--- src/rtl/keycode_ctrl.sv ---
// -----------------------------------------------------------------------------
// keycode_ctrl
//   Turns the raw 8-bit USB HID keycode from the Nios/USB subsystem into
//   debounced, game-ready player controls for the Galaga game logic.
//   A keycode must hold steady before it is accepted. The accepted code is
//   decoded into move/fire/start/pause keys. Shots are rate-limited in video
//   frames, and a pause state is held.
//
// Parameters
//   STABLE_CYCLES  consecutive clocks a keycode must hold before acceptance
//   FIRE_COOLDOWN  frame_ticks that must elapse after a shot before the next
//
// Build option
//   KEYCODE_CTRL_AUTOFIRE_EN  when defined, holding Space fires repeatedly,
//                             once every time the cooldown expires. When not
//                             defined, each press gives exactly one shot.
//
// Ports
//   clk_clk        in   system clock
//   reset_reset_n  in   asynchronous active-low reset
//   keycode_in     in   raw HID keycode, 8'h00 = no key
//   frame_tick     in   one-clock pulse per video frame
//   move_left      out  level: left key held while the game is running
//   move_right     out  level: right key held while the game is running
//   fire_pulse     out  one-clock pulse: spawn a player missile
//   start_pulse    out  one-clock pulse: Enter pressed
//   paused         out  level: game paused
//   kc_stable      out  accepted (debounced) keycode, for debug display
// -----------------------------------------------------------------------------
module keycode_ctrl #(
    parameter int STABLE_CYCLES = 1000,
    parameter int FIRE_COOLDOWN = 8
) (
    input  logic       clk_clk,
    input  logic       reset_reset_n,
    input  logic [7:0] keycode_in,
    input  logic       frame_tick,
    output logic       move_left,
    output logic       move_right,
    output logic       fire_pulse,
    output logic       start_pulse,
    output logic       paused,
    output logic [7:0] kc_stable
);

    localparam int CNT_W = $clog2(STABLE_CYCLES + 1);
    localparam int CD_W  = $clog2(FIRE_COOLDOWN + 1);

    localparam logic [CNT_W-1:0] CNT_MAX = CNT_W'(STABLE_CYCLES);
    localparam logic [CD_W-1:0]  CD_LOAD = CD_W'(FIRE_COOLDOWN);

    localparam logic [7:0] KC_A     = 8'h04;
    localparam logic [7:0] KC_D     = 8'h07;
    localparam logic [7:0] KC_P     = 8'h13;
    localparam logic [7:0] KC_ENTER = 8'h28;
    localparam logic [7:0] KC_SPACE = 8'h2C;
    localparam logic [7:0] KC_RIGHT = 8'h4F;
    localparam logic [7:0] KC_LEFT  = 8'h50;

    // Key decode helpers. There is only one keycode, so at most one is true.
    function automatic logic is_left(input logic [7:0] kc);
        return (kc == KC_A) || (kc == KC_LEFT);
    endfunction

    function automatic logic is_right(input logic [7:0] kc);
        return (kc == KC_D) || (kc == KC_RIGHT);
    endfunction

    // Filter state
    logic [7:0]       kc_q_r;
    logic [CNT_W-1:0] cnt_r;
    logic [7:0]       kc_stable_r;

    // Edge-detect and control state
    logic             fire_q_r;
    logic             pause_q_r;
    logic             start_q_r;
    logic             paused_r;
    logic [CD_W-1:0]  cooldown_r;

    // Registered outputs
    logic             move_left_r;
    logic             move_right_r;
    logic             fire_pulse_r;
    logic             start_pulse_r;

    // Decode results
    logic             left_s;
    logic             right_s;
    logic             fire_s;
    logic             pause_s;
    logic             start_s;
    logic             shot_s;

    // Debounce filter: a keycode is accepted only after it has held long enough.
    always_ff @(posedge clk_clk or negedge reset_reset_n) begin
        if (!reset_reset_n) begin
            kc_q_r      <= 8'h00;
            cnt_r       <= '0;
            kc_stable_r <= 8'h00;
        end else begin
            kc_q_r <= keycode_in;
            if (keycode_in != kc_q_r) begin
                cnt_r <= '0;
            end else if (cnt_r != CNT_MAX) begin
                cnt_r <= cnt_r + CNT_W'(1);
            end
            if (cnt_r == CNT_MAX) begin
                kc_stable_r <= kc_q_r;
            end
        end
    end

    // Key decode from the accepted keycode, plus the shot condition.
    always_comb begin
        left_s  = is_left(kc_stable_r);
        right_s = is_right(kc_stable_r);
        fire_s  = (kc_stable_r == KC_SPACE);
        pause_s = (kc_stable_r == KC_P);
        start_s = (kc_stable_r == KC_ENTER);
`ifdef KEYCODE_CTRL_AUTOFIRE_EN
        // Level-sensitive: a held key re-fires whenever the cooldown reaches zero.
        shot_s  = fire_s;
`else
        // Edge-sensitive: one shot per press, however long the key is held.
        shot_s  = fire_s & ~fire_q_r;
`endif
    end

    // Player controls: edge tracking, pause toggle, movement, start and rate-limited fire.
    always_ff @(posedge clk_clk or negedge reset_reset_n) begin
        if (!reset_reset_n) begin
            fire_q_r      <= 1'b0;
            pause_q_r     <= 1'b0;
            start_q_r     <= 1'b0;
            paused_r      <= 1'b0;
            cooldown_r    <= '0;
            move_left_r   <= 1'b0;
            move_right_r  <= 1'b0;
            fire_pulse_r  <= 1'b0;
            start_pulse_r <= 1'b0;
        end else begin
            // Edges are tracked even while paused, so a key held across
            // pause/unpause is not seen as a fresh press.
            fire_q_r  <= fire_s;
            pause_q_r <= pause_s;
            start_q_r <= start_s;

            // Gating uses the registered pause, so a toggle takes effect on the next edge.
            move_left_r   <= left_s & ~paused_r;
            move_right_r  <= right_s & ~paused_r;
            start_pulse_r <= start_s & ~start_q_r;

            if (pause_s && !pause_q_r) begin
                paused_r <= ~paused_r;
            end

            // The cooldown is frozen while paused. A press during the cooldown is dropped.
            // The shot test uses the registered cooldown, so nothing fires on the
            // edge where the count reaches zero.
            if (!paused_r) begin
                if (shot_s && (cooldown_r == '0)) begin
                    fire_pulse_r <= 1'b1;
                    cooldown_r   <= CD_LOAD;
                end else begin
                    fire_pulse_r <= 1'b0;
                    if (frame_tick && (cooldown_r != '0)) begin
                        cooldown_r <= cooldown_r - CD_W'(1);
                    end
                end
            end else begin
                fire_pulse_r <= 1'b0;
            end
        end
    end

    assign move_left   = move_left_r;
    assign move_right  = move_right_r;
    assign fire_pulse  = fire_pulse_r;
    assign start_pulse = start_pulse_r;
    assign paused      = paused_r;
    assign kc_stable   = kc_stable_r;

endmodule

--- config.mk ---
export PLATFORM = asap7
export DESIGN_NAME = keycode_ctrl
export DESIGN_NICKNAME = d
export VERILOG_FILES = /design/src/rtl/keycode_ctrl.sv
export SDC_FILE = /design/constraint.sdc
export NUM_CORES = 1
export LEC_CHECK = 0
export BUFFER_PORTS_ARGS = -buffer_cell BUFx4_ASAP7_75t_R
export CAP_MARGIN = 25
export CORE_UTILIZATION = 45
export CORNER = BC
export CTS_CLUSTER_DIAMETER = 15
export CTS_CLUSTER_SIZE = 8
export DETAILED_ROUTE_END_ITERATION = 12
export PLACE_DENSITY = 0.72
export SLEW_MARGIN = 20
export SYNTH_ARGS = -nofsm -noshare
export SYNTH_HDL_FRONTEND = slang
export SYNTH_SLANG_ARGS = --single-unit
--- constraint.sdc ---
# times in ps, capacitances in fF
create_clock -name clk_clk -period 240 [get_ports clk_clk]
set_input_delay 24 -clock clk_clk [delete_from_list [all_inputs] [get_ports clk_clk]]
set_output_delay 24 -clock clk_clk [all_outputs]
set_load 1 [all_outputs]
# ---- Word-level counts from Yosys, hierarchy flattened
# Cells that the tools add are included.
dict set report classes {
  n_addsub 2
  n_eq_ne 10
  n_mux 6
  bitwise 7
  n_reduce_logical 11
}
# operator count
set op_table {}
lappend op_table {{10-bit two-way mux} 2}
lappend op_table {{8-bit by 3-bit equality test with 1-bit output (second input constant)} 2}
lappend op_table {{8-bit by 6-bit equality test with 1-bit output (second input constant)} 2}
lappend op_table {{8-bit by 7-bit equality test with 1-bit output (second input constant)} 2}
lappend op_table {{10-bit by 1-bit adder with 10-bit output (second input constant)} 1}
lappend op_table {{10-bit equality test (second input constant)} 1}
lappend op_table {{10-bit inequality test (second input constant)} 1}
lappend op_table {{8-bit by 5-bit equality test with 1-bit output (second input constant)} 1}
lappend op_table {{4-bit two-way mux} 2}
lappend op_table {{8-bit inequality test} 1}
lappend op_table {{1-bit AND} 4}
lappend op_table {{4-bit zero test} 1}
lappend op_table {{2-bit nonzero test} 2}
lappend op_table {{4-bit nonzero test} 1}
lappend op_table {{4-bit by 1-bit subtractor with 4-bit output (second input constant)} 1}
lappend op_table {{1-bit logical AND} 3}
lappend op_table {{1-bit NOT} 3}
lappend op_table {{1-bit logical OR} 2}
lappend op_table {{1-bit two-way mux} 2}
lappend op_table {{2-bit AND reduction} 1}
lappend op_table {{1-bit zero test} 1}
dict set report word_totals {
  reg_bits 38
  in_bits 11
  elab_cells 48
}

# ---- Longest topological paths before layout
# Gate-level depths: netlist of run 1.
dict set report logic_depth {
  depth_word 5
  mapped_depth 5
  depth_no_buf 4
}

# ---- Worst setup path after synthesis of run 1
# Ideal clock, no wire load.
dict set report synth_timing {
  path_kind {flip-flop to flip-flop}
  start {register cnt_r[1]}
  end {register cnt_r[8]}
  setup_time_ps 14.8
  t_arrival_ps 158.9
  path_slack_ps 66.3
  path_stages_with_launch 5
  n_path_buf 0
  period_less_slack_ps 173.7
  cell_sequence {DFFASRHQNx1 -> OR5x1 -> OR4x1 -> NAND2x1 -> AND3x2}
}
dict set report synth_between {
  elab_chain_len 3
  elab_cells_between_ends 5
}
# item line_no
set synth_lines {}
lappend synth_lines {{start, declared} 71} ;# logic [CNT_W-1:0] cnt_r;
lappend synth_lines {{start signal, assigned} 106} ;# cnt_r <= cnt_r + CNT_W'(1);
lappend synth_lines {{10-bit by 1-bit adder with 10-bit output} 106}
lappend synth_lines {{10-bit two-way mux} 105} ;# end else if (cnt_r != CNT_MAX) begin
lappend synth_lines {{10-bit two-way mux} 103} ;# if (keycode_in != kc_q_r) begin
# Parallel ways exist; a longest one is shown, timed or not. The select of a mux whose other input is x is not followed.
# A chain may end at the register's enable or synchronous reset.

# ---- Final worst setup path of run 1
# Same ends and word-level chain as after synthesis.

==> reports/qor.csv, run 1 <==
stage;metric;value;unit
drt;M2 Wirelength;154;um
clock_network;CTS Buf Count;5;
drt;M3 WL;208;um
floorplanning;core box area;54.33;um^2
drt;vias;1597;
yosys;FF+latch count, synth;38;
setup_path;crit path kind;register to register;
timing;RSZ-0062 raised after global routing;false;
placement;routability cong.;0.4930;
drt;M4 WL;27;um
timing;min Tclk post-route;185.5;ps
timing;Highest Clock Rate;5392;MHz
clock_network;CTS Buffer Depth;2;
drt;DR pass1 iterations;2;
timing;Slew @ Worst Pin;70.74;ps
yosys;mapped cell area;25.27;um^2
finish;commonest cells after routing, fill and taps aside;DFFASRHQNx1, TIEHIx1, BUFx4, BUFx2, AND3x1;
grt;total track usage;0.06215;
placement;dpl cells;264;
timing;hold_ws;4.748;ps
finish;Nets;245;
drt;DR vias/cell;5.526;
finish;Diodes inserted;0;
grt;vias in the first global route;1566;
timing;endpoints failing hold;0;
setup_path;Worst setup EP type;register;
yosys;YS warnings;1;
worst_hold_path;Hold Crit Class;input port to async pin;
timing;Final setup viols;0;
drt;drt wl/cell;1.398;um
floorplanning;die height;9.493;um
drt;starting DRC count in detailed routing;36;
floorplanning;I/O Pins;24;
timing;worst setup skew after layout;3.639;ps
power_and_ir_drop;Leak Pwr;15.33;nW
yosys;top-area cell type share of the netlist area;0.5701;
placement;I/O Buffers;23;
grt;pin count of the biggest net entering global routing;39;
power_and_ir_drop;Worst VDD drop;2893;uV
floorplanning;Starting Density;0.4651;
clock_network;CTS tree;built;
drt;antenna-violating nets left;0;
finish;fin cells;289;
setup_path;Worst EP required;266;ps
finish;share of cells above drive strength 1;0.3574;
drt;WL final;404;um
yosys;synth top area cells;DFFASRHQNx1, AND3x1, XOR2x2;
clock_network;Worst-path clk slew;26;ps
run_status;run status;finished, final reports clean;
timing;Pins Over Slew Limit;0;
yosys;Cell variety after synth;23;
drt;DRC errors left;0;
clock_network;# clock sinks;38;
yosys;mean post-synth cell area;0.1673;um^2
finish;Layout Area Growth over Synthesis;29.20;%
setup_path;Max FO, Critical Path;6;
timing;Fin Setup TNS;0;ps
grt;gr ovfl total;0;
power_and_ir_drop;Pwr Total;0.3933;mW
grt;first-pass GRT wire length;707;um
clock_network;Worst-Skew Late Latency;39;ps
floorplanning;Die Wd;9.493;um
timing;period utilization;0.7728;
setup_path;WP data arrival;211;ps
setup_path;register-to-register setup slack;55;ps
job;max cap viols;0;
yosys;post-synthesis sequential area ratio;0.5701;
floorplanning;row cnt;27;
yosys;Synth area leader;DFFASRHQNx1;
floorplanning;Die ar.;90.12;um^2
placement;dpl hpwl;294.8;um
finish;final core utilization;0.6009;
power_and_ir_drop;pwr dens;12050;mW/mm^2
timing;relative slew slack;0.7789;
setup_path;CP Launch Type;register;
clock_network;htree depth;2;
yosys;Post-Syn Instances;151;
clock_network;clk root buf;BUFx2;
## cells by family after synthesis
family / count (synthesis) / share of synthesized area
AOI/OAI and AO/OA: 12 / 0.05482
xor gates and xnor gates: 13 / 0.08252
DFF: 38 / 0.5701
and+or+nand+nor: 69 / 0.2579
other: 1 / 0.001731
buffers and inverters: 18 / 0.03289
## power by group
group          internal [mW]  leakage (nW)  switching, mW  total, mW
registers              0.166          3.98         0.0150      0.181
logic                 0.0446          10.9         0.0343     0.0789
clock network         0.0516         0.468         0.0819      0.134
total                  0.262          15.3          0.131      0.393
## routing by layer
metal,vias to the layer above,share of wire,global-route usage
M7,-,0,0
M6,0,0,0
M5,0,0.035,0.02255
M4,14,0.067,0.02389
M3,59,0.51,0.1305
M2,897,0.38,0.1258
M1,627,-,-
## synthesized netlist by cell type (all sizes together)
master,n
INV,17
OA211,1
AOI21,9
DFFASRHQN,38
NAND3,1
AND2,15
OR3,5
AND3,21
TIEHI,1
OR4,2
XOR2,9
OAI21,1
BUF,1
AND5,2
XNOR2,4
OR2,4
NAND2,8
OA21,1
OR5,2
AND4,5
NOR2,4
## critical path, stage by stage, from the launching register on
cell and delay (ps):
DFFASRHQNx1 60, OR5x1 48, OR4x1 34, NAND2x1 9, AND3x2 21
## repair_timing
item | in CTS | in global routing
gates resized for setup | 0 | 0
setup buffers | 0 | 0
hold buffers | 17 | 0
endpoints found under the hold margin | 46 | 0
## through the flow
step | worst slack, ps | cell area, um^2
2_1_floorplan | 66.35 | 26.89
3_3_place_gp | 59.72 | 30.72
3_5_place_dp | 59.93 | 30.72
4_1_cts | 55.20 | 32.64
5_1_grt | 48.77 | 32.64
6_report | 54.53 | 32.64
## final timing paths
| path | startpoint | endpoint | cells after the start |
|---|---|---|---|
| max in group asynchronous | reset_reset_n | kc_q_r[3]$_DFF_PN0_ | 2 |
| min in group clk_clk | keycode_in[6] | kc_q_r[6]$_DFF_PN0_ | 3 |
| setup / recovery | cnt_r[1]$_DFFE_PN0P_ | cnt_r[8]$_DFFE_PN0P_ | 4 |
| setup reg to reg | cnt_r[1]$_DFFE_PN0P_ | cnt_r[8]$_DFFE_PN0P_ | 4 |
| hold reg to reg | start_q_r$_DFF_PN0_ | start_pulse$_DFF_PN0_ | 1 |
| hold / removal | reset_reset_n | start_pulse$_DFF_PN0_ | 2 |
## area by class of cell
type / count / area, um^2
Clock buffer: 6 / 0.5395
Clock inverter: 2 / 0.1458
Fill cell: 294 / 21.68
Inverter: 17 / 0.7436
Multi-Input combinational cell: 94 / 9.987
Sequential cell: 38 / 14.41
Tap cell: 54 / 1.575
Tie cell: 38 / 1.662
Timing Repair Buffer: 40 / 3.587
## registers in the layout (all words and copies together), names as in the netlist
signal,cells
fire_q_r,1
fire_pulse,1
cnt_r,10
start_pulse,1
paused,1
move_left,1
start_q_r,1
kc_stable,8
move_right,1
cooldown_r,4
pause_q_r,1
kc_q_r,8
No activity file was read; power rests on OpenSTA's default activity.
==> run 2: changes to the inputs <==
--- a/config.mk
+++ b/config.mk
@@ -5,6 +5,7 @@
 export SDC_FILE = /design/constraint.sdc
 export NUM_CORES = 1
 export LEC_CHECK = 0
+export ABC_AREA = 1
 export BUFFER_PORTS_ARGS = -buffer_cell BUFx4_ASAP7_75t_R
 export CAP_MARGIN = 25
 export CORE_UTILIZATION = 45
@@ -12,7 +13,7 @@
 export CTS_CLUSTER_DIAMETER = 15
 export CTS_CLUSTER_SIZE = 8
 export DETAILED_ROUTE_END_ITERATION = 12
-export PLACE_DENSITY = 0.72
+export PLACE_DENSITY = 0.74
 export SLEW_MARGIN = 20
 export SYNTH_ARGS = -nofsm -noshare
 export SYNTH_HDL_FRONTEND = slang
==> constraint.sdc (replaced) <==
# times in ps, capacitances in fF
create_clock -name clk_clk -period 150 [get_ports clk_clk]
set_input_delay 15 -clock clk_clk [delete_from_list [all_inputs] [get_ports clk_clk]]
set_output_delay 15 -clock clk_clk [all_outputs]
set_load 1 [all_outputs]
==> run 2 against run 1 <==
Net effect:
- clock power increased by 93%
- register-to-register slack worse by 53 ps
- non-clock buffer count increased by 40
- highest routed layer unchanged
- wire length increased by 19%
- largest cell class unchanged
- flip-flop and latch count unchanged
- count of clock-buffer cells in the layout is 1 higher
- combinational power increased to 3.2 times the previous value
- cell count increased by 29%
==> reports/qor.csv, run 2 <==
stage;metric;value;unit
run_status;run status;finished, final reports clean;
yosys;Synth area leader;DFFASRHQNx1;
clock_network;Worst-Skew Late Latency;40;ps
setup_path;Buffers & Inverters on Critical Path;0;
grt;gr ovfl total;0;
drt;WL final;480;um
power_and_ir_drop;Leak Pwr;21.88;nW
yosys;Post-Syn Instances;189;
finish;commonest cells after routing, fill and taps aside;DFFASRHQNx1, TIEHIx1, BUFx3, BUFx2, BUFx4;
floorplanning;die height;10.10;um
floorplanning;Die Wd;10.10;um
yosys;Cell variety after synth;25;
floorplanning;I/O Pins;24;
setup_path;WP data arrival;174;ps
finish;final instance area;40.91;um^2
yosys;Async SR Flop Fraction;1.000;
setup_path;Worst setup EP type;register;
floorplanning;Die ar.;102.0;um^2
drt;antenna-violating nets left;0;
clock_network;htree depth;2;
worst_hold_path;Hold Path Depth;3;
power_and_ir_drop;pwr dens;19690;mW/mm^2
placement;dpl cell area;36.44;um^2
finish;Nets;324;
drt;drt wl/cell;1.290;um
finish;Layout Area Growth over Synthesis;38.50;%
placement;dpl hpwl;344.4;um
finish;# fillers;294;
floorplanning;row cnt;29;
timing;RSZ-0062 raised after global routing;true;
job;max cap viols;0;
power_and_ir_drop;Worst VDD drop;7131;uV
setup_path;r2r startpoint;kc_q_r[5]$_DFF_PN0_;
yosys;top-count cell post-synth;DFFASRHQNx1;
finish;Seq. cell area;14.41;um^2
yosys;post-synthesis sequential area ratio;0.4877;
yosys;Synth top cells by count;DFFASRHQNx1, INVx1, NOR2x1, OAI21x1, NAND2x1;
drt;starting DRC count in detailed routing;10;
yosys;mapped cell area;29.54;um^2
yosys;top-area cell type share of the netlist area;0.4877;
setup_path;CP Launch Type;register;
grt;vias in the first global route;1903;
setup_path;cell family with most CP delay;simple AND/OR/NAND/NOR gates;
timing;min Tclk post-route;148.1;ps
grt;total track usage;0.06080;
yosys;synth top area cells;DFFASRHQNx1, OAI21x1, NOR2x1;
floorplanning;core box area;63.00;um^2
yosys;YS warnings;1;
grt;pin count of the biggest net entering global routing;39;
timing;endpoints failing hold;0;
clock_network;clk root buf;BUFx2;
setup_path;end of the worst register-to-register path;cnt_r[5]$_DFFE_PN0P_;
setup_path;Worst path slowest cell;DFFASRHQNx1;
setup_path;worst-path cell chain;XOR2x2, NAND2x1, NOR2x1, NAND2x2, NOR3x1;
worst_hold_path;hold path start;keycode_in[6];
setup_path;Worst EP required;176;ps
drt;vias;2011;
power_and_ir_drop;Pwr Total;0.8054;mW
finish;share of cells above drive strength 1;0.4108;
clock_network;CTS tree;built;
setup_path;Critical Path Start;kc_q_r[5]$_DFF_PN0_;
timing;Pins Over Slew Limit;0;
timing;worst setup skew after layout;4.474;ps
setup_path;reg2reg path depth;5;
finish;Most flops, register;cnt_r;
timing;period utilization;0.9873;
clock_network;Worst-path clk slew;29;ps
finish;footprint of the multi-input gates;13.95;um^2
timing;Slew @ Worst Pin;137.1;ps
floorplanning;Starting Density;0.4689;
yosys;ys flop type;DFFASRHQNx1;
clock_network;CTS Buffer Depth;2;
yosys;FF+latch count, synth;38;
clock_network;CTS Buf Count;5;
finish;max reg flops;10;
timing;relative slew slack;0.5715;
drt;DR vias/cell;5.406;
clock_network;# clock sinks;38;
timing;Final setup viols;0;
setup_path;Max FO, Critical Path;5;
grt;first-pass GRT wire length;805;um
worst_hold_path;Hold EP;kc_q_r[6]$_DFF_PN0_;
finish;Diodes inserted;0;
placement;routability cong.;0.5522;
timing;Highest Clock Rate;6752;MHz
placement;I/O Buffers;23;
yosys;mean post-synth cell area;0.1563;um^2
drt;DR pass1 iterations;3;
setup_path;Worst path max stage delay;48;ps
setup_path;register-to-register setup slack;2;ps
drt;DRC errors left;0;
setup_path;crit path kind;register to register;
worst_hold_path;Hold Crit Class;input port to register;
[run 2: changes by cell type after synthesis, moves of 4 or more]
cell,before,now
NAND2x1,8,15
INVx2,0,4
OR2x2,4,0
NOR2x1,4,21
NOR3x1,0,9
OR3x1,5,0
AND3x1,20,10
AND2x2,15,11
INVx1,17,24
OAI21x1,1,21
[run 2: tightest hold or removal path: cells and delay by family]
kind     cells  cell delay, ps
buf+inv      3              41
[run 2: through the flow]
stage / hold WS (ps) / util / setup TNS [ps] / instances / setup WS, ps
2_1_floorplan: -1.904 / - / 0 / 226 / 1.801
3_3_place_gp: 22.04 / 0.5783 / 0 / 321 / 5.080
3_5_place_dp: 22.13 / 0.5783 / 0 / 321 / 3.926
4_1_cts: 0.6562 / 0.6242 / 0 / 355 / 0.2193
5_1_grt: -0.5589 / 0.6494 / -24.04 / 372 / -4.429
6_report: 0.8532 / 0.6494 / 0 / 372 / 1.906
[run 2: worst max path at each step]
stage | end | slack, ps | cells past startpoint
3_5_place_dp | cnt_r[9]$_DFFE_PN0P_ | 4 | 5
6_report | cnt_r[5]$_DFFE_PN0P_ | 2 | 5
2_1_floorplan | cooldown_r[1]$_DFFE_PN0P_ | 2 | 5
3_3_place_gp | cnt_r[9]$_DFFE_PN0P_ | 5 | 5
5_1_grt | paused$_DFFE_PN0P_ | -4 | 6
4_1_cts | kc_stable[0] | 0.2 | 2
[run 2: metal layers]
layer	up-vias	GRT usage	routed length, um
M1	811	-	-
M2	1101	0.1289	175
M3	84	0.1263	252
M4	15	0.02271	36
M5	0	0.01860	15
M6	0	0	0
M7	-	0	0
[run 2: report_power, final]
| part | total [mW] | internal [mW] | switching [mW] |
|---|---|---|---|
| Sequential | 0.292 | 0.274 | 0.0182 |
| Combinational | 0.254 | 0.137 | 0.117 |
| Clock | 0.259 | 0.125 | 0.134 |
[run 2: repair_timing]
| action | CTS | global route |
|---|---|---|
| cloned | 0 | 2 |
| hold endpoints to repair | 47 | 6 |
| gates resized for setup | 2 | 5 |
| pin swaps | 1 | 14 |
| setup buffers | 7 | 10 |
| hold buffers | 19 | 6 |
| endpoints found under the setup margin | 10 | 20 |
[run 2: layout make-up]
type | count | share of cell area
inverter | 28 | 0.03350
clock inverter | 1 | 0.002138
multi-input combinational | 122 | 0.3411
tap | 58 | 0.04134
sequential | 38 | 0.3521
timing repair buffer | 80 | 0.1703
clock buffer | 7 | 0.01889
tie | 38 | 0.04063
[run 2: cells by family after synthesis]
logic type      count (synthesis)  synth area share
simple gates                   77            0.2710
flops                          38            0.4877
compound gates                 31            0.1259
buf+inv                        30           0.04886
xor+xnor                       12           0.06515
other cells                     1          0.001481
==> run 3: changes to the inputs <==
--- a/config.mk
+++ b/config.mk
@@ -8,12 +8,14 @@
 export ABC_AREA = 1
 export BUFFER_PORTS_ARGS = -buffer_cell BUFx4_ASAP7_75t_R
 export CAP_MARGIN = 25
-export CORE_UTILIZATION = 45
+export CELL_PAD_IN_SITES_DETAIL_PLACEMENT = 0
+export CELL_PAD_IN_SITES_GLOBAL_PLACEMENT = 2
+export CORE_UTILIZATION = 37
 export CORNER = BC
 export CTS_CLUSTER_DIAMETER = 15
 export CTS_CLUSTER_SIZE = 8
 export DETAILED_ROUTE_END_ITERATION = 12
-export PLACE_DENSITY = 0.74
+export PLACE_DENSITY = 0.83
 export SLEW_MARGIN = 20
 export SYNTH_ARGS = -nofsm -noshare
 export SYNTH_HDL_FRONTEND = slang
==> run 3 against run 2 <==
Net effect:
- utilization is 11 points lower
- cell area is 0.36% higher
- critical path depth stayed put
- register-to-register slack hardly changed
- worst hold slack better by 1.9 ps
- maximum frequency hardly changed
- count of clock-buffer cells in the layout stayed put
==> reports/qor.csv, run 3 (synthesized netlist as in run 2, its figures left out) <==
stage;metric;value;unit
run_status;run status;finished, final reports clean;
floorplanning;I/O Pins;24;
power_and_ir_drop;Clock Power Share;0.320;
finish;Nets;323;
worst_hold_path;Hold Crit Class;input port to register;
power_and_ir_drop;Logic pwr share;0.317;
power_and_ir_drop;Leak Pwr;21.89;nW
timing;min Tclk post-route;148.1;ps
placement;routability cong.;0.5254;
grt;first-pass GRT wire length;841;um
clock_network;CTS Buffer Depth;2;
drt;WL final;506;um
timing;Pins Over Slew Limit;0;
floorplanning;Starting Density;0.3860;
clock_network;clk root buf;BUFx2;
placement;dpl hpwl;374.5;um
grt;pin count of the biggest net entering global routing;33;
finish;Most flops, register;cnt_r;
floorplanning;die height;10.94;um
grt;total track usage;0.05475;
finish;fin cells;376;
finish;Layout Area Growth over Synthesis;38.99;%
drt;drt wl/cell;1.346;um
setup_path;Worst EP required;185;ps
setup_path;Worst setup EP type;register;
job;max cap viols;0;
finish;# fillers;432;
finish;max reg flops;10;
timing;RSZ-0062 raised after global routing;true;
floorplanning;core box area;76.52;um^2
clock_network;htree depth;2;
power_and_ir_drop;Pwr Total;0.8066;mW
finish;final core utilization;0.5366;
setup_path;Max FO, Critical Path;5;
finish;Seq. cell area;14.41;um^2
clock_network;CTS tree;built;
power_and_ir_drop;NetSw;0.2606;mW
floorplanning;row cnt;32;
grt;gr ovfl total;0;
placement;I/O Buffers;23;
drt;antenna-violating nets left;0;
timing;Slew @ Worst Pin;113.5;ps
timing;endpoints failing hold;0;
drt;DR vias/cell;5.194;
drt;vias;1953;
drt;DRC errors left;0;
timing;relative slew slack;0.6454;
clock_network;Worst-path clk slew;26;ps
power_and_ir_drop;Switching Share;0.3231;
power_and_ir_drop;Worst VDD drop;4562;uV
timing;Highest Clock Rate;6754;MHz
finish;commonest cells after routing, fill and taps aside;DFFASRHQNx1, TIEHIx1, BUFx3, BUFx2, BUFx4;
setup_path;CP Launch Type;register;
power_and_ir_drop;pwr dens;19650;mW/mm^2
power_and_ir_drop;Power Internal;0.5459;mW
power_and_ir_drop;sequential group share of total power;0.363;
grt;vias in the first global route;1867;
floorplanning;Die Wd;10.94;um
placement;dpl cells;329;
clock_network;Worst-Skew Late Latency;39;ps
timing;Final setup viols;0;
timing;worst setup skew after layout;3.886;ps
setup_path;WP data arrival;183;ps
finish;footprint of the multi-input gates;13.92;um^2
finish;Diodes inserted;0;
floorplanning;Die ar.;119.6;um^2
drt;starting DRC count in detailed routing;13;
drt;DR pass1 iterations;2;
timing;period utilization;0.9870;
clock_network;# clock sinks;38;
finish;share of cells above drive strength 1;0.4231;
setup_path;crit path kind;register to register;
clock_network;CTS Buf Count;5;
-- run 3: cell types whose count changed in the layout (fill, tap and decap cells not counted), sizes merged --
| cell | before | now |
|---|---|---|
| NAND3 | 4 | 3 |
| INV | 29 | 28 |
-- run 3: area by class of cell --
class,instances,area share
multi-input cells,121,0.3391
inverters,28,0.03338
well taps,64,0.04545
clock buffers,7,0.02024
repair buffers,80,0.1705
tie cells,38,0.04048
flip-flops and latches,38,0.3509
-- run 3: power by group through the flow --
stage / Sequential (mW) / Clock (mW) / Combinational, mW
final: 0.292 / 0.258 / 0.256
after global placement: 0.301 / 0 / 0.236
after floorplan: 0.317 / 0 / 0.145
after detailed placement: 0.301 / 0 / 0.238
after CTS: 0.293 / 0.265 / 0.251
after global routing: 0.294 / 0.276 / 0.268
-- run 3: critical path: stages, from the launching register on --
cell and delay (ps):
DFFASRHQNx1 50, XOR2x2 23, NAND2x1 10, NOR2x1 18
NAND2x2 24, NOR3x1 18
-- run 3: through the flow --
stage          hold WS (ps)  worst slack, ps  setup TNS (ps)  instance area, um^2
2_1_floorplan        -1.904            1.801               0                31.16
3_3_place_gp          22.03            2.432               0                36.79
3_5_place_dp          22.13            3.780               0                36.79
4_1_cts               1.291          -0.9163         -0.9163                39.53
5_1_grt            0.001762           -3.787          -7.396                41.06
6_report              2.769            1.947               0                41.06
-- run 3: final timing paths --
kind / from / end / slack (ps) / cells past startpoint
setup / recovery: kc_q_r[4]$_DFF_PN0_ / cnt_r[5]$_DFFE_PN0P_ / 2 / 5
hold / removal: keycode_in[3] / kc_q_r[3]$_DFF_PN0_ / 3 / 3
setup reg to reg: kc_q_r[4]$_DFF_PN0_ / cnt_r[5]$_DFFE_PN0P_ / 2 / 5
hold reg to reg: kc_q_r[4]$_DFF_PN0_ / kc_stable[4]$_DFFE_PN0P_ / 38 / 1
max in group asynchronous: reset_reset_n / move_right$_DFF_PN0_ / 74 / 5
min in group asynchronous: reset_reset_n / cnt_r[8]$_DFFE_PN0P_ / 7 / 4
-- run 3: metal layers --
layer,vias to the layer above,track usage,routed length [um]
M7,-,0,0
M4,16,0.01728,23
M6,0,0,0
M3,49,0.1068,248
M1,806,-,-
M5,0,0.02139,18
M2,1082,0.1226,216
-- run 3: what timing repair did --
item	4_1_cts	5_1_grt
pin swaps	1	7
hold buffers	21	3
setup buffers	5	11
endpoints found under the setup margin	9	22
endpoints found under the hold margin	47	3
gates resized for setup	2	9
gates cloned	0	1
